[src/rtl/uart_tx_fifo_if.sv]
// uart_tx_fifo_if: host write port and serial-side status of the buffered UART transmitter
interface uart_tx_fifo_if #(
  parameter int DATA_BITS = 8
);
  logic                 en;
  logic [DATA_BITS-1:0] data;
  logic                 full;
  logic                 empty;
  logic                 overflow;
  logic                 tx;
  logic                 busy;
  logic                 done;
  modport master (output en, data, input full, empty, overflow, tx, busy, done);
  modport slave  (input en, data, output full, empty, overflow, tx, busy, done);
endinterface

[src/rtl/uart_tx_fifo.sv]
// uart_tx_fifo: parametrised UART transmitter fed by a small word FIFO, frames sent back to back
module uart_tx_fifo #(
  parameter int DATA_BITS    = 8,
  parameter int PARITY       = 0,
  parameter int STOP_BITS    = 1,
  parameter int CLKS_PER_BIT = 16,
  parameter int DEPTH        = 4
) (
  input logic           CP,
  input logic           RST,
  uart_tx_fifo_if.slave bus
);
  localparam int AW = $clog2(DEPTH);
  localparam int BW = $clog2(CLKS_PER_BIT);
  typedef enum logic [2:0] {IDLE, START, DATA, PAR, STOP} state_t;
  logic [DATA_BITS-1:0] mem_q [DEPTH];
  logic [AW-1:0]        rd_q, wr_q;
  logic [AW:0]          cnt_q, cnt_d;
  logic                 full_q, empty_q, ovf_q;
  state_t               st_q;
  logic [BW-1:0]        baud_q;
  logic [3:0]           bit_q;
  logic [DATA_BITS-1:0] sh_q, head;
  logic                 par_q, tx_q, busy_q, done_q;
  logic                 push, pop, last_baud, last_stop;
  assign head      = mem_q[rd_q];
  assign push      = bus.en & ~full_q;
  assign last_baud = baud_q == BW'(CLKS_PER_BIT - 1);
  assign last_stop = bit_q == 4'(STOP_BITS - 1);
  assign pop       = ~empty_q & ((st_q == IDLE) | ((st_q == STOP) & last_baud & last_stop));
  assign cnt_d     = cnt_q + (AW+1)'(push) - (AW+1)'(pop);
  assign bus.full     = full_q;
  assign bus.empty    = empty_q;
  assign bus.overflow = ovf_q;
  assign bus.tx       = tx_q;
  assign bus.busy     = busy_q;
  assign bus.done     = done_q;
  // FIFO storage; stale contents are harmless because the pointers are cleared on reset
  always_ff @(posedge CP)
    if (push) mem_q[wr_q] <= bus.data;
  // FIFO pointers, exact registered full/empty and the overflow pulse
  always_ff @(posedge CP or negedge RST)
    if (!RST) begin
      rd_q    <= '0;
      wr_q    <= '0;
      cnt_q   <= '0;
      full_q  <= 1'b0;
      empty_q <= 1'b1;
      ovf_q   <= 1'b0;
    end else begin
      if (push) wr_q <= wr_q + 1'b1;
      if (pop) rd_q <= rd_q + 1'b1;
      cnt_q   <= cnt_d;
      full_q  <= cnt_d == (AW+1)'(DEPTH);
      empty_q <= cnt_d == '0;
      ovf_q   <= bus.en & full_q;
    end
  // Frame sequencer; a pop at IDLE or at the last stop cycle starts the next frame with no gap
  always_ff @(posedge CP or negedge RST)
    if (!RST) begin
      st_q   <= IDLE;
      baud_q <= '0;
      bit_q  <= '0;
      sh_q   <= '0;
      par_q  <= 1'b0;
      tx_q   <= 1'b1;
      busy_q <= 1'b0;
      done_q <= 1'b0;
    end else begin
      done_q <= 1'b0;
      case (st_q)
        START:
          if (last_baud) begin
            st_q   <= DATA;
            baud_q <= '0;
            bit_q  <= '0;
            tx_q   <= sh_q[0];
          end else baud_q <= baud_q + 1'b1;
        DATA:
          if (last_baud) begin
            baud_q <= '0;
            if (bit_q == 4'(DATA_BITS - 1)) begin
              bit_q <= '0;
              st_q  <= PARITY != 0 ? PAR : STOP;
              tx_q  <= PARITY != 0 ? par_q : 1'b1;
            end else begin
              bit_q <= bit_q + 1'b1;
              sh_q  <= sh_q >> 1;
              tx_q  <= sh_q[1];
            end
          end else baud_q <= baud_q + 1'b1;
        PAR:
          if (last_baud) begin
            st_q   <= STOP;
            baud_q <= '0;
            bit_q  <= '0;
            tx_q   <= 1'b1;
          end else baud_q <= baud_q + 1'b1;
        STOP:
          if (last_baud) begin
            baud_q <= '0;
            if (last_stop) begin
              bit_q <= '0;
              if (!pop) begin
                st_q   <= IDLE;
                busy_q <= 1'b0;
              end
            end else bit_q <= bit_q + 1'b1;
          end else begin
            baud_q <= baud_q + 1'b1;
            done_q <= last_stop & (baud_q == BW'(CLKS_PER_BIT - 2));
          end
        default: st_q <= IDLE;
      endcase
      if (pop) begin
        st_q   <= START;
        sh_q   <= head;
        par_q  <= PARITY == 1 ? ~^head : ^head;
        tx_q   <= 1'b0;
        busy_q <= 1'b1;
        baud_q <= '0;
        bit_q  <= '0;
      end
    end
endmodule

[src/flat_wrapper.sv]
// flat-port wrapper written by rule: the top's interface ports become plain ports
module uart_tx_fifo_flat 
#(
  parameter int DATA_BITS    = 8,
  parameter int PARITY       = 0,
  parameter int STOP_BITS    = 1,
  parameter int CLKS_PER_BIT = 16,
  parameter int DEPTH        = 4
)
  (CP, RST, bus_en, bus_data, bus_full, bus_empty, bus_overflow, bus_tx, bus_busy, bus_done);
  uart_tx_fifo_if #(.DATA_BITS(DATA_BITS)) bus_i ();
  input logic CP;
  input logic RST;
  input wire logic [$bits(bus_i.en)-1:0] bus_en;
  input wire logic [$bits(bus_i.data)-1:0] bus_data;
  output wire logic [$bits(bus_i.full)-1:0] bus_full;
  output wire logic [$bits(bus_i.empty)-1:0] bus_empty;
  output wire logic [$bits(bus_i.overflow)-1:0] bus_overflow;
  output wire logic [$bits(bus_i.tx)-1:0] bus_tx;
  output wire logic [$bits(bus_i.busy)-1:0] bus_busy;
  output wire logic [$bits(bus_i.done)-1:0] bus_done;
  assign bus_i.en = bus_en;
  assign bus_i.data = bus_data;
  assign bus_full = bus_i.full;
  assign bus_empty = bus_i.empty;
  assign bus_overflow = bus_i.overflow;
  assign bus_tx = bus_i.tx;
  assign bus_busy = bus_i.busy;
  assign bus_done = bus_i.done;
  uart_tx_fifo #(.DATA_BITS(DATA_BITS), .PARITY(PARITY), .STOP_BITS(STOP_BITS), .CLKS_PER_BIT(CLKS_PER_BIT), .DEPTH(DEPTH)) u_core (.CP(CP), .RST(RST), .bus(bus_i));
endmodule
[config.mk]
export PLATFORM = ihp-sg13g2
export DESIGN_NAME = uart_tx_fifo_flat
export DESIGN_NICKNAME = d
export VERILOG_FILES = /design/src/rtl/uart_tx_fifo_if.sv /design/src/rtl/uart_tx_fifo.sv /design/src/flat_wrapper.sv
export SDC_FILE = /design/constraint.sdc
export NUM_CORES = 1
export LEC_CHECK = 0
export BUFFER_PORTS_ARGS = -buffer_cell sg13g2_buf_2
export CAP_MARGIN = 40
export CORE_MARGIN = 20
export CORE_UTILIZATION = 50
export CTS_CLUSTER_SIZE = 7
export DETAILED_ROUTE_END_ITERATION = 10
export GPL_ROUTABILITY_DRIVEN = 0
export PLACE_DENSITY = 0.76
export RECOVER_POWER = 50
export SYNTH_ARGS = -nofsm -noshare
export SYNTH_HDL_FRONTEND = slang
export SYNTH_SLANG_ARGS = --single-unit
[constraint.sdc]
create_clock -name CP -period 1.42 [get_ports CP]
set_clock_uncertainty 0.15 [all_clocks]
set_input_delay 0.213 -clock CP [delete_from_list [all_inputs] [get_ports CP]]
set_output_delay 0.213 -clock CP [all_outputs]
set_load 0.02 [all_outputs]
[ihp-sg13g2_excerpts/config.mk]
# Excerpt of ihp-sg13g2/config.mk
# A value set with ?= is a default, which the design's own settings replace.
export DONT_USE_CELLS += \
sg13g2_lgcp_1 \
sg13g2_sighold \
sg13g2_slgcp_1 \
sg13g2_dfrbp_2
export MIN_ROUTING_LAYER    ?= Metal2
export MAX_ROUTING_LAYER    ?= Metal5
[ihp-sg13g2_excerpts/tech.lef]
# Excerpt of ihp-sg13g2/lef/sg13g2_tech.lef
LAYER Metal2
  TYPE ROUTING ;
  DIRECTION VERTICAL ;
  PITCH 0.48 ;
  WIDTH 0.20 ;
END Metal2
LAYER Metal3
  TYPE ROUTING ;
  DIRECTION HORIZONTAL ;
  PITCH 0.42 ;
  WIDTH 0.20 ;
END Metal3
LAYER Metal4
  TYPE ROUTING ;
  DIRECTION VERTICAL ;
  PITCH 0.48 ;
  WIDTH 0.20 ;
END Metal4
LAYER Metal5
  TYPE ROUTING ;
  DIRECTION HORIZONTAL ;
  PITCH 0.42 ;
  WIDTH 0.20 ;
END Metal5
# Excerpt of ihp-sg13g2/lef/sg13g2_stdcell.lef
SITE CoreSite
  CLASS CORE ;
  SIZE 0.48 BY 3.78 ;
END CoreSite
[ihp-sg13g2_excerpts/setRC.tcl]
# Excerpt of ihp-sg13g2/setRC.tcl
# Resistance in kohm and capacitance in pF, per um of wire. Final timing uses extracted values instead.
set_layer_rc -layer Metal2 -resistance 2.53519E-03 -capacitance 1.69121E-04
set_layer_rc -layer Metal3 -resistance 1.54329E-03 -capacitance 1.82832E-04
set_layer_rc -layer Metal4 -resistance 6.31424E-04 -capacitance 1.66454E-04
set_layer_rc -layer Metal5 -resistance 6.84051E-04 -capacitance 8.57431E-05
set_wire_rc -signal -resistance 2.07259E-03 -capacitance 1.73072E-04
set_wire_rc -clock -resistance 2.48603E-03 -capacitance 1.44812E-04
[ihp-sg13g2_excerpts/cells.lib]
/* Excerpt of the cell library that the flow read, with its values unchanged. It holds, for a
   selection of cell families, the type with the most instances after synthesis of the first run.
   Some cells of the worst setup path after synthesis of the first run are included. Delay tables
   are given for some arcs of that path, cut to the rows and columns near its slews and loads. Where
   several tables fit an arc's edges, the slowest sets its delay; tables that set no delay on this
   path are left out. Other cells, attributes and tables are omitted. */
/* ihp-sg13g2/lib/sg13g2_stdcell_typ_1p20V_25C.lib */
library (sg13g2_stdcell_typ_1p20V_25C) {
  delay_model : table_lookup;
  capacitive_load_unit (1,pf);
  leakage_power_unit : "1pW";
  time_unit : "1ns";
  voltage_unit : "1V";
  input_threshold_pct_fall : 50;
  input_threshold_pct_rise : 50;
  nom_temperature : 25;
  nom_voltage : 1.2;
  output_threshold_pct_fall : 50;
  output_threshold_pct_rise : 50;
  slew_lower_threshold_pct_fall : 20;
  slew_lower_threshold_pct_rise : 20;
  slew_upper_threshold_pct_fall : 80;
  slew_upper_threshold_pct_rise : 80;
  operating_conditions (sg13g2_stdcell_typ_1p20V_25C) {
    process : 1;
    temperature : 25;
    voltage : 1.2;
  }
  lu_table_template (TIMING_DELAY_7x7ds1) {
    variable_1 : input_net_transition;
    variable_2 : total_output_net_capacitance;
  }
  cell (sg13g2_a21o_2) {
    area : 14.5152;
    pin (X) {
      direction : "output";
      function : "((A1*A2)+B1)";
      timing () {
        related_pin : "A1";
        timing_sense : positive_unate;
        timing_type : combinational;
        when : "!B1";
        cell_rise (TIMING_DELAY_7x7ds1) {
          index_1 ("0.0186, 0.0966");
          index_2 ("0.001, 0.0468");
          values ( \
            "0.086373, 0.163742", \
            "0.124011, 0.201969" \
          );
        }
      }
    }
    pin (A1) {
      direction : "input";
      capacitance : 0.00289873;
      rise_capacitance : 0.00286464;
      fall_capacitance : 0.00293283;
    }
    pin (A2) {
      direction : "input";
      capacitance : 0.00289238;
      rise_capacitance : 0.00291945;
      fall_capacitance : 0.00286531;
    }
    pin (B1) {
      direction : "input";
      capacitance : 0.00274853;
      rise_capacitance : 0.00279527;
      fall_capacitance : 0.00270179;
    }
  }
  cell (sg13g2_a21oi_1) {
    area : 9.072;
    cell_leakage_power : 114.477;
    pin (Y) {
      direction : "output";
      function : "!((A1*A2)+B1)";
    }
    pin (A1) {
      direction : "input";
      capacitance : 0.00301392;
      rise_capacitance : 0.00298592;
      fall_capacitance : 0.00304192;
    }
    pin (A2) {
      direction : "input";
      capacitance : 0.00304949;
      rise_capacitance : 0.00309582;
      fall_capacitance : 0.00300316;
    }
    pin (B1) {
      direction : "input";
      capacitance : 0.00287829;
      rise_capacitance : 0.0029488;
      fall_capacitance : 0.00280779;
    }
  }
  cell (sg13g2_buf_1) {
    area : 7.2576;
    pin (X) {
      direction : "output";
      function : "A";
      timing () {
        related_pin : "A";
        timing_sense : positive_unate;
        timing_type : combinational;
        cell_rise (TIMING_DELAY_7x7ds1) {
          index_1 ("0.0186, 0.0966");
          index_2 ("0.001, 0.0234");
          values ( \
            "0.0497009, 0.115315", \
            "0.0829743, 0.149228" \
          );
        }
      }
    }
    pin (A) {
      direction : "input";
      capacitance : 0.00226339;
      rise_capacitance : 0.00229273;
      fall_capacitance : 0.00223405;
    }
  }
  cell (sg13g2_dfrbpq_1) {
    area : 48.9888;
    cell_leakage_power : 510.516;
    pin (Q) {
      direction : "output";
      function : "IQ";
    }
    pin (CLK) {
      direction : "input";
      capacitance : 0.00276968;
      rise_capacitance : 0.00296935;
      fall_capacitance : 0.00253673;
    }
    pin (D) {
      direction : "input";
      capacitance : 0.00141962;
      rise_capacitance : 0.00140953;
      fall_capacitance : 0.00142972;
    }
    pin (RESET_B) {
      direction : "input";
      capacitance : 0.00508666;
      rise_capacitance : 0.00509659;
      fall_capacitance : 0.00507838;
    }
    ff (IQ,IQN) {
      clear : "RESET_B'";
      clocked_on : "CLK";
      next_state : "D";
    }
  }
  cell (sg13g2_mux2_1) {
    area : 18.144;
    cell_leakage_power : 246.339;
    pin (X) {
      direction : "output";
      function : "(!S*A0)+(S*A1)";
    }
    pin (A0) {
      direction : "input";
      capacitance : 0.00278055;
      rise_capacitance : 0.00282301;
      fall_capacitance : 0.00273808;
    }
    pin (A1) {
      direction : "input";
      capacitance : 0.00288461;
      rise_capacitance : 0.0029269;
      fall_capacitance : 0.00284232;
    }
    pin (S) {
      direction : "input";
      capacitance : 0.00505031;
      rise_capacitance : 0.00509659;
      fall_capacitance : 0.00500403;
    }
  }
  cell (sg13g2_nand2_2) {
    area : 10.8864;
    pin (Y) {
      direction : "output";
      function : "!(A*B)";
      timing () {
        related_pin : "A";
        timing_sense : negative_unate;
        timing_type : combinational;
        cell_fall (TIMING_DELAY_7x7ds1) {
          index_1 ("0.0186, 0.0966");
          index_2 ("0.001, 0.0468");
          values ( \
            "0.027759, 0.128487", \
            "0.0486642, 0.169885" \
          );
        }
      }
    }
    pin (A) {
      direction : "input";
      capacitance : 0.00559162;
      rise_capacitance : 0.00568422;
      fall_capacitance : 0.00549903;
    }
    pin (B) {
      direction : "input";
      capacitance : 0.00571313;
      rise_capacitance : 0.00595231;
      fall_capacitance : 0.00547395;
    }
  }
  cell (sg13g2_o21ai_1) {
    area : 9.072;
    cell_leakage_power : 126.64;
    pin (Y) {
      direction : "output";
      function : "!((A1+A2)*B1)";
    }
    pin (A1) {
      direction : "input";
      capacitance : 0.00337155;
      rise_capacitance : 0.00346418;
      fall_capacitance : 0.00327892;
    }
    pin (A2) {
      direction : "input";
      capacitance : 0.0033406;
      rise_capacitance : 0.00352754;
      fall_capacitance : 0.00315366;
    }
    pin (B1) {
      direction : "input";
      capacitance : 0.00320963;
      rise_capacitance : 0.00329962;
      fall_capacitance : 0.00311964;
    }
  }
  cell (sg13g2_xnor2_1) {
    area : 14.5152;
    cell_leakage_power : 194.767;
    pin (Y) {
      direction : "output";
      function : "!(A^B)";
      timing () {
        related_pin : "B";
        timing_sense : positive_unate;
        timing_type : combinational;
        when : "A";
        cell_fall (TIMING_DELAY_7x7ds1) {
          index_1 ("0.0186, 0.0966");
          index_2 ("0.001, 0.0234, 0.039");
          values ( \
            "0.0719399, 0.16319, 0.226812", \
            "0.103958, 0.197621, 0.261463" \
          );
        }
      }
    }
    pin (A) {
      direction : "input";
      capacitance : 0.00562179;
      rise_capacitance : 0.00565498;
      fall_capacitance : 0.0055886;
    }
    pin (B) {
      direction : "input";
      capacitance : 0.00508831;
      rise_capacitance : 0.00510961;
      fall_capacitance : 0.00506701;
    }
  }
}
# After elaboration in Yosys (flattened, before gate mapping)
# Memory sizes are Yosys's and may differ from the RTL's.
# Cells that the tools add are included.
op_classes:
  add_sub_neg: 6
  eq_ne: 16
  mux: 36
  bitwise_logic: 9
  reduce_logical: 17
ops:
  columns: ["op", "count"]
  rows:
  - ["two-way mux 4 bit", 9]
  - ["two-way mux 8 bit", 4]
  - ["two-way mux 3 bit", 7]
  - ["!= test 3 x 1 -> 1 bit, second input constant", 7]
  - ["two-way mux 1 bit", 13]
  - ["one-hot mux 3 bit (4 select lines)", 1]
  - ["one-hot mux 4 bit (3 select lines)", 1]
  - ["nonzero test 2 bit", 5]
  - ["adder 4 x 1 -> 4 bit, second input constant", 2]
  - ["== test 4 bit, second input constant", 2]
  - ["AND reduction 4 bit", 2]
  - ["nonzero test 4 bit", 2]
  - ["bitwise AND 1 bit", 6]
  - ["== test 3 x 2 -> 1 bit, second input constant", 2]
  - ["== test 3 bit, second input constant", 2]
  - ["logical NOT 3 bit", 2]
  - ["AND reduction 3 bit", 2]
  - ["AND reduction 6 bit", 1]
  - ["adder 2 x 1 -> 2 bit, second input constant", 2]
  - ["== test 4 x 3 -> 1 bit, second input constant", 1]
  - ["logical NOT 4 bit", 1]
  - ["OR reduction 4 bit", 1]
  - ["adder 3 x 1 -> 3 bit", 1]
  - ["== test 3 x 1 -> 1 bit, second input constant", 1]
  - ["6 further kinds", 7]
totals:
  ff_bits: 32
  mem_bits_rw: 32
  input_bits: 11
  out_inout_bits: 6
  n_memories: 1
memory_table:
  columns: ["memory", "words", "width", "read_ports", "rd_clocked_by_memory_dff", "write_ports", "line_no", "source"]
  rows:
  - ["u_core.mem_q", 4, 8, 1, 0, 1, "uart_tx_fifo.sv:16", "logic [DATA_BITS-1:0] mem_q [DEPTH];"]

# Longest topological paths before layout
# Gate-level depths: netlist of the first run.
depth:
  depth_word: 7
  depth_mapped: 7
  mapped_depth_nobuf: 5

# Worst setup path after synthesis of the first run
# Ideal clock, no wire load.
synth_path:
  path_type: "reg-to-reg"
  from: "reg u_core.baud_q[1]"
  to: "reg u_core.empty_q, in the netlist u_core.bus.empty"
  setup_ns: 0.138
  arrival_ns: 1.017
  required_ns: 1.132
  path_slack_ns: 0.115
  path_stages_with_launch: 8
  period_less_slack_ns: 1.305
  path_cell_list: "dfrbpq_1 > and4_1 > buf_1 > a21o_2 > nand2_2 > buf_8 > xnor2_1 > a221oi_1"
synth_via:
  elab_chain_len: 7
synth_rtl:
  columns: ["element", "line_no", "source"]
  rows:
  - ["start: declaration", "uart_tx_fifo.sv:21", "logic [BW-1:0] baud_q;"]
  - ["start signal: assignment", "uart_tx_fifo.sv:78", "end else baud_q <= baud_q + 1'b1;"]
  - ["start signal: assignment", "uart_tx_fifo.sv:91", "end else baud_q <= baud_q + 1'b1;"]
  - ["start signal: assignment", "uart_tx_fifo.sv:98", "end else baud_q <= baud_q + 1'b1;"]
  - ["== test 4 bit", "uart_tx_fifo.sv:28", "assign last_baud = baud_q == BW'(CLKS_PER_BIT - 1);"]
  - ["bitwise AND 1 bit (2 in series)", "uart_tx_fifo.sv:30", "assign pop = ~empty_q & ((st_q == IDLE) | ((st_q == STOP) & last_baud & last_stop));"]
  - ["bitwise OR 1 bit", "uart_tx_fifo.sv:30", null]
  - ["bitwise AND 1 bit", "uart_tx_fifo.sv:30", null]
  - ["subtractor 3 x 1 -> 3 bit", "uart_tx_fifo.sv:31", "assign cnt_d = cnt_q + (AW+1)'(push) - (AW+1)'(pop);"]
  - ["logical NOT 3 bit", "uart_tx_fifo.sv:55", "empty_q <= cnt_d == '0;"]
  - ["end signal: assignment", "uart_tx_fifo.sv:48", "empty_q <= 1'b1;"]
  - ["end signal: assignment", "uart_tx_fifo.sv:55", null]
  - ["end: declaration", "uart_tx_fifo.sv:19", "logic full_q, empty_q, ovf_q;"]
# Every way passes these cells.
# A chain may end at the register's enable or synchronous reset.

# Worst setup path in the final report of the first run
layout_path:
  from: "in bus_en"
  to: "reg u_core.full_q, in the netlist u_core.bus.full"
layout_via:
  elab_chain_len: 4
layout_rtl:
  columns: ["element", "line_no", "source"]
  rows:
  - ["start: declaration", "flat_wrapper.sv:14", "input wire logic [$bits(bus_i.en)-1:0] bus_en;"]
  - ["bitwise AND 1 bit", "uart_tx_fifo.sv:27", "assign push = bus.en & ~full_q;"]
  - ["adder 3 x 1 -> 3 bit", "uart_tx_fifo.sv:31", null]
  - ["subtractor 3 x 1 -> 3 bit", "uart_tx_fifo.sv:31", null]
  - ["== test 3 bit", "uart_tx_fifo.sv:54", "full_q <= cnt_d == (AW+1)'(DEPTH);"]
  - ["end signal: assignment", "uart_tx_fifo.sv:54", null]
  - ["end: declaration", "uart_tx_fifo.sv:19", null]
# Every way passes these cells.

# Use of the excerpt's cells after synthesis of the first run
synth_cell_usage:
  columns: ["lib_cell", "count", "area_um2"]
  rows:
  - ["dfrbpq_1", 64, 3135.3]
  - ["mux2_1", 49, 889.1]
  - ["xnor2_1", 13, 188.7]
  - ["o21ai_1", 12, 108.9]
  - ["a21oi_1", 11, 99.8]
  - ["buf_1", 5, 36.3]
  - ["a21o_2", 1, 14.5]
  - ["nand2_2", 1, 10.9]
  - ["other types (24)", 89, 1074.0]
  - ["total", 245, 5557.4]

# Worst setup path after synthesis of the first run, arc by arc
# Ideal clock, no wire load.
synth_launch:
  path_type: "reg-to-reg"
  launch_clock_arrival_ns: 0.0000
synth_arcs:
  columns: ["lib_cell", "pins", "edge_in_out", "input_transition_ns", "load_pF", "arc_delay_ns"]
  rows:
  - ["dfrbpq_1", "CLK->Q", "rise->rise", 0.0000, 0.0204, 0.2038]
  - ["and4_1", "B->X", "rise->rise", 0.0917, 0.0023, 0.1600]
  - ["buf_1", "A->X", "rise->rise", 0.0371, 0.0213, 0.1172]
  - ["a21o_2", "A1->X", "rise->rise", 0.0954, 0.0113, 0.1410]
  - ["nand2_2", "A->Y", "rise->fall", 0.0449, 0.0160, 0.0700]
  - ["buf_8", "A->X", "fall->fall", 0.0656, 0.0456, 0.1013]
  - ["xnor2_1", "B->Y", "fall->fall", 0.0339, 0.0080, 0.1069]
  - ["a221oi_1", "B1->Y", "fall->rise", 0.0703, 0.0014, 0.1168]
synth_path_end:
  arrival_ns: 1.0170
  required_ns: 1.1320
  path_slack_ns: 0.1149

==> flow_summary.json, run 1 <==
{
  "reg2regPathDepth": 6,
  "tritoncts": "built",
  "drive_gt1_share_pct": 12.9,
  "ir_worst_vdd_v": 0.0129,
  "yosys-top-cells-area": "dfrbpq_1 56%, mux2_1 16%, mux4_1 5.5%",
  "yosys_register_bits": 64,
  "min_period_ns": 1.35,
  "cts_inserted_buffers": 17,
  "worst_pin_slew_ns": 0.258,
  "first_iter_violations": 89,
  "syn_to_final_growth_pct": 19.8,
  "fin_cells": 342,
  "fin_util_pct": 62.1,
  "ys_seq_area_share_pct": 56.4,
  "reg2reg_from": "u_core.bit_q[0]",
  "row_count": 27,
  "dp_hpwl_mm": 5.92,
  "violations": "fanout limit",
  "boundaryPins": 17,
  "dieArea_mm2": 0.0211,
  "grt_max_degree": 17,
  "yosysTopAreaCell": "dfrbpq_1",
  "synth_most_common_cell": "dfrbpq_1",
  "cts_root_buf": "buf_4",
  "antenna_cells": 0,
  "grt_pass1_wl_mm": 13.3,
  "wl_metal3_mm": 3.43,
  "ys.warnings.count": 1,
  "tns_ns": 0,
  "pre_cts_slack_ns": 0.0179,
  "viasPerCell": 6.03,
  "clk_pin_slew_worst_paths_ns": 0.03,
  "wl_per_cell_um": 24.2,
  "r2r_slack_ns": 0.10,
  "drv_fanout": 1,
  "synth_top_flop_cell": "dfrbpq_1",
  "drv_cap": 0,
  "final.setup.worst_slack_ns": 0.0694,
  "initial_core_util_pct": 51.8,
  "worst_ep_arrival_time_ns": 1.40,
  "path_max_fanout": 7,
  "p_per_area_mw_per_mm2": 844,
  "ys_top_cells_by_count": "64 x dfrbpq_1, 49 x mux2_1, 13 x xnor2_1, 12 x o21ai_1, 11 x a21oi_1",
  "drc": 0,
  "placed_cells": 312,
  "drtAntennaViolNets": 0,
  "yosysUniqueCellTypes": 32,
  "finalSetupViolCount": 0,
  "metal4WireLength_um": 279,
  "wl_metal2_mm": 4.57,
  "die_w_um": 145,
  "worstSkewPairLatency_ns": 0.33,
  "syn_avg_cell_area_um2": 22.7,
  "cellLeakagePower_nw": 303,
  "fin_nets": 355,
  "hold_depth": 1,
  "crit_type": "primary input to flop",
  "cp-start-kind": "primary input",
  "finalCritPeriodShare_pct": 95.1,
  "cts_resized": 0,
  "hold-path-endpoint": "u_core.cnt_q[1]",
  "drtPass1Iterations": 4,
  "yosysTopAreaCellShare_pct": 56.4,
  "vias": 2062,
  "port_buffers": 16,
  "min-delay-start": "u_core.cnt_q[1]",
  "totalWireLength_mm": 8.28,
  "finalHoldViolations": 0,
  "syn_inst": 245,
  "cts.path.max_buffers": 2,
  "required_ns": 1.47,
  "grt_pass1_vias": 2151,
  "num-fill-cells": 508,
  "fmax_ghz": 0.740,
  "taps": 0,
  "grt_overflow": 0,
  "timing.rr.end": "u_core.sh_q[2]",
  "netlist_area_mm2": 0.00556,
  "endpoint_kind": "flop",
  "antenna_found_initial": 0,
  "h-tree-depth": 4,
  "report.final.slew_viol_count": 0,
  "relSlewSlack_pct": 89.7,
  "die_h_um": 145,
  "hold_class": "flop to flop",
  "track_usage_pct": 5.66,
  "highest_layer": "Metal4",
  "core-area_mm2": 0.0107,
  "cts_sinks": 64,
  "rsz0062_at_grt": "no",
  "status": "finished, violations left"
}
[through the flow]
| stage | power, mW | hold WS (ns) | cell area [µm²] |
|---|---|---|---|
| 3_3_place_gp | 4.28 | 0.133 | 6090 |
| 5_1_grt | 5.85 | 0.170 | 6660 |
| 4_1_cts | 5.67 | 0.144 | 6660 |
| 6_report | 5.62 | 0.145 | 6660 |
| 3_5_place_dp | 4.32 | 0.135 | 6090 |
| 2_1_floorplan | 4.06 | 0.116 | 5780 |
[power by group]
| part | total (mW) | internal [mW] | switching, mW |
|---|---|---|---|
| sequential | 3.44 | 3.20 | 0.234 |
| combinational | 0.866 | 0.554 | 0.312 |
| clock | 1.32 | 0.846 | 0.475 |
[state kept, by name, indices dropped and copies added, names as in the netlist, 2 cells and up]
register / flops
u_core.wr_q: 2
u_core.sh_q: 8
u_core.rd_q: 2
u_core.cnt_q: 3
u_core.mem_q: 32
u_core.bit_q: 4
u_core.baud_q: 4
u_core.st_q: 3
[worst max-delay path: stages]
cell	delay, ns
dlygate4sd3_1	0.36
buf_2	0.09
nand2b_1	0.22
nor3_1	0.24
nor2b_1	0.16
a22oi_1	0.07
o21ai_1	0.05
[worst max path at each step]
stage                      from               end  slack, ns  cells after the start
3_5_place_dp   u_core.baud_q[3]    u_core.sh_q[2]       0.02                      4
5_1_grt                  bus_en   u_core.bus.full       0.01                      7
3_3_place_gp   u_core.baud_q[3]    u_core.sh_q[4]       0.05                      4
4_1_cts          u_core.st_q[0]    u_core.sh_q[2]       0.04                      6
2_1_floorplan  u_core.baud_q[1]  u_core.bus.empty       0.11                      7
6_report                 bus_en   u_core.bus.full       0.07                      7
[final cells by class]
| class | count | area, µm² | share of cell area (%) |
|---|---|---|---|
| sequential | 64 | 3140 | 47.1 |
| multi-input combinational | 163 | 2290 | 34.4 |
| timing repair buffer | 57 | 562 | 8.45 |
| clock buffer | 17 | 392 | 5.89 |
| tie | 32 | 232 | 3.49 |
| inverter | 9 | 49.0 | 0.736 |
[layout by cell type (no fill, tap or decap), types with 2 or more instances in the layout]
master	instances
nor2_1	7
nand2_1	9
xnor2_1	13
inv_1	9
nand3b_1	2
and2_1	5
and4_1	2
or2_1	3
nand3_1	9
buf_4	6
nor3_1	5
mux2_1	49
and3_1	2
buf_1	30
mux4_1	8
buf_2	12
nor3_2	2
buf_8	16
tiehi	32
dlygate4sd3_1	10
o21ai_1	12
nand2b_1	5
nor2b_1	3
dfrbpq_1	64
a21oi_1	11
nand4_1	2
nor2_2	4
a22oi_1	4
[layer usage]
| metal | vias to the layer above | track usage (%) |
|---|---|---|
| Metal3 | 52 | 8.44 |
| Metal1 | 1102 | - |
| Metal5 | - | 0 |
| Metal2 | 908 | 15.0 |
| Metal4 | 0 | 0.0435 |
[timing repair]
action / 4_1_cts / 5_1_grt
hold buffers: 10 / 0
endpoints found under the setup margin: 1 / 6
pin swaps: 0 / 1
setup buffers: 1 / 2
endpoints found under the hold margin: 36 / 0
[kinds of logic (layout without fill, tap and decap cells)]
logic type                after synthesis  count (layout)  synth area share, %
AOI/OAI and AO/OA                      30              30                 5.29
xor gates and xnor gates               13              13                 3.40
buffers and inverters                  17              83                 2.29
DFF                                    64              64                 56.4
muxes                                  57              57                 21.5
other                                   1              32                0.131
and+or+nand+nor                        63              63                 11.0
No activity file was read; power rests on OpenSTA's default activity.
==> run 2, diff against run 1 <==
--- a/config.mk
+++ b/config.mk
@@ -5,6 +5,7 @@
 export SDC_FILE = /design/constraint.sdc
 export NUM_CORES = 1
 export LEC_CHECK = 0
+export ABC_AREA = 1
 export BUFFER_PORTS_ARGS = -buffer_cell sg13g2_buf_2
 export CAP_MARGIN = 40
 export CORE_MARGIN = 20
@@ -12,6 +13,7 @@
 export CTS_CLUSTER_SIZE = 7
 export DETAILED_ROUTE_END_ITERATION = 10
 export GPL_ROUTABILITY_DRIVEN = 0
+export GPL_TIMING_DRIVEN = 0
 export PLACE_DENSITY = 0.76
 export RECOVER_POWER = 50
 export SYNTH_ARGS = -nofsm -noshare
==> constraint.sdc (replaced) <==
create_clock -name CP -period 1.66 [get_ports CP]
set_clock_uncertainty 0.15 [all_clocks]
set_input_delay 0.249 -clock CP [delete_from_list [all_inputs] [get_ports CP]]
set_output_delay 0.249 -clock CP [all_outputs]
set_load 0.02 [all_outputs]
==> flow_summary.json, run 2 <==
{
  "track_usage_pct": 6.50,
  "grt_pass1_vias": 2615,
  "seqCellArea_mm2": 0.00314,
  "yosys-top-cells-area": "dfrbpq_1 57%, o21ai_1 9.5%, nand2_1 9.2%",
  "finalHoldWorstSlack_ns": 0.0253,
  "final_cell_area_mm2": 0.00653,
  "ys_seq_area_share_pct": 56.8,
  "status": "finished, violations left",
  "cts.path.max_buffers": 2,
  "h-tree-depth": 4,
  "layout_commonest_cell": "nand2_1",
  "vias": 2613,
  "drv_cap": 0,
  "hold_depth": 3,
  "crit_type": "flop to flop",
  "boundaryPins": 17,
  "ys_top_cells_by_count": "70 x nand2_1, 64 x dfrbpq_1, 58 x o21ai_1, 49 x inv_1, 32 x a21oi_1",
  "yosysTopAreaCellShare_pct": 56.8,
  "taps": 0,
  "worstSkewPairLatency_ns": 0.33,
  "drive_gt1_share_pct": 11.9,
  "layout_common_cells": "68 x nand2_1, 64 x dfrbpq_1, 58 x o21ai_1",
  "cts_root_buf": "buf_4",
  "postPlaceCellArea_mm2": 0.00601,
  "core-area_mm2": 0.0107,
  "drtAntennaViolNets": 0,
  "cp-start-kind": "flop",
  "largest_registers": "u_core.mem_q: 32 flops, u_core.sh_q: 8 flops",
  "syn_inst": 354,
  "min_period_ns": 1.52,
  "required_ns": 1.71,
  "fin_util_pct": 61.2,
  "worst_ep_arrival_time_ns": 1.57,
  "drv_fanout": 1,
  "first_iter_violations": 167,
  "port_buffers": 16,
  "final.setup.worst_slack_ns": 0.141,
  "worst_pin_slew_ns": 0.224,
  "drc": 0,
  "reg2regPathDepth": 12,
  "viasPerCell": 5.87,
  "rsz0062_at_grt": "no",
  "fin_nets": 458,
  "grt_overflow": 0,
  "wl_metal3_mm": 4.04,
  "yosysUniqueCellTypes": 25,
  "row_count": 27,
  "metal4WireLength_um": 470,
  "synth_most_common_cell": "nand2_1",
  "ir_worst_vdd_v": 0.00553,
  "syn_to_final_growth_pct": 18.5,
  "ys.warnings.count": 1,
  "yosysTopAreaCell": "dfrbpq_1",
  "wl_per_cell_um": 21.8,
  "report.final.slew_viol_count": 0,
  "endpoint_kind": "flop",
  "die_h_um": 145,
  "finalSetupViolCount": 0,
  "die_w_um": 145,
  "yosys_register_bits": 64,
  "clk_pin_slew_worst_paths_ns": 0.03,
  "antenna_found_initial": 0,
  "relSlewSlack_pct": 91.1,
  "num-fill-cells": 568,
  "p_per_area_mw_per_mm2": 705,
  "tns_ns": 0,
  "wl_metal2_mm": 5.17,
  "grt_pass1_wl_mm": 15.4,
  "drtPass1Iterations": 4,
  "hold_class": "primary input to flop",
  "initial_core_util_pct": 51.6,
  "multi_input_area_mm2": 0.00196,
  "finalHoldViolations": 0,
  "syn_avg_cell_area_um2": 15.6,
  "largest_register_ffs": 32,
  "dieArea_mm2": 0.0210,
  "fmax_ghz": 0.658,
  "tritoncts": "built",
  "cellLeakagePower_nw": 293,
  "totalWireLength_mm": 9.69,
  "cts_inserted_buffers": 17,
  "dp_hpwl_mm": 6.96,
  "grt_max_degree": 17,
  "synth_top_flop_cell": "dfrbpq_1",
  "violations": "fanout limit",
  "finalCritPeriodShare_pct": 91.5,
  "top_register": "u_core.mem_q",
  "path_max_fanout": 8,
  "netlist_area_mm2": 0.00552,
  "antenna_cells": 0,
  "cts_sinks": 64,
  "pre_cts_slack_ns": -0.0882
}
==> run 2: changes by cell type after synthesis, sizes merged, moves of 6 or more <==
cell   change
nand2     +67
mux2      -49
o21ai     +46
inv       +43
a21oi     +21
mux4       -8
buf        +7
xnor2      -7
nor2       +6
==> run 2: per-stage QoR <==
stage,cells,total power [mW]
after global routing,445,4.80
after floorplan,385,3.25
after CTS,440,4.62
final,445,4.60
after global placement,401,3.40
after detailed placement,418,3.46
==> run 2: cells by family (layout without fill, tap and decap cells) <==
group,Yosys count,in the layout,share of synthesized area (%)
other cells,1,32,0.132
buf+inv,67,127,7.76
flops,64,64,56.8
compound gates,98,98,16.4
xor+xnor,7,7,1.84
simple gates,117,117,17.0
==> run 2: worst max-delay path, cell delays in order (launching register included) <==
cell	delay, ns
dfrbpq_1	0.20
nand2_2	0.08
nor2_2	0.11
nand2_2	0.09
nand2_2	0.06
nand2_2	0.07
buf_2	0.11
buf_2	0.12
buf_4	0.10
buf_4	0.10
a21oi_1	0.09
nand2_1	0.07
o21ai_1	0.04
==> run 2: layout make-up <==
type                            count  area share, %
Multi-Input combinational cell    222           30.0
Buffer                             15           2.14
Timing Repair Buffer               43           5.92
Sequential cell                    64           48.0
Tie cell                           32           3.55
Inverter                           52           4.42
Clock buffer                       17           6.00
==> run 2: worst paths after layout <==
path | from | to | slack, ns
worst min register to register | u_core.bus.full | u_core.bus.overflow | 0.14
worst max-delay path | u_core.baud_q[1] | u_core.sh_q[4] | 0.14
worst min-delay path | bus_data[3] | u_core.mem_q[3][3] | 0.03
min in group asynchronous | RST | u_core.st_q[0] | 0.11
max in group asynchronous | RST | u_core.baud_q[3] | 0.95
worst max register to register | u_core.baud_q[1] | u_core.sh_q[4] | 0.14
==> run 2: report_power, final <==
group / total, mW / internal (mW) / switching (mW)
Sequential: 2.80 / 2.66 / 0.143
Combinational: 0.657 / 0.257 / 0.400
Clock: 1.14 / 0.725 / 0.419
Total: 4.60 / 3.64 / 0.962
==> run 2: layer usage <==
metal,vias up,part of all wire [%],global-route usage [%]
Metal1,1349,-,-
Metal2,1190,53,17.0
Metal3,74,42,9.73
Metal4,0,4.9,0.154
Metal5,-,0,0
==> run 2: timing repair <==
item                                    CTS  global route
pin swaps                                 0             1
hold buffers                              5             0
resized for setup                         3             6
setup buffers                             0             5
endpoints found under the hold margin    16             0
endpoints found under the setup margin    6            14
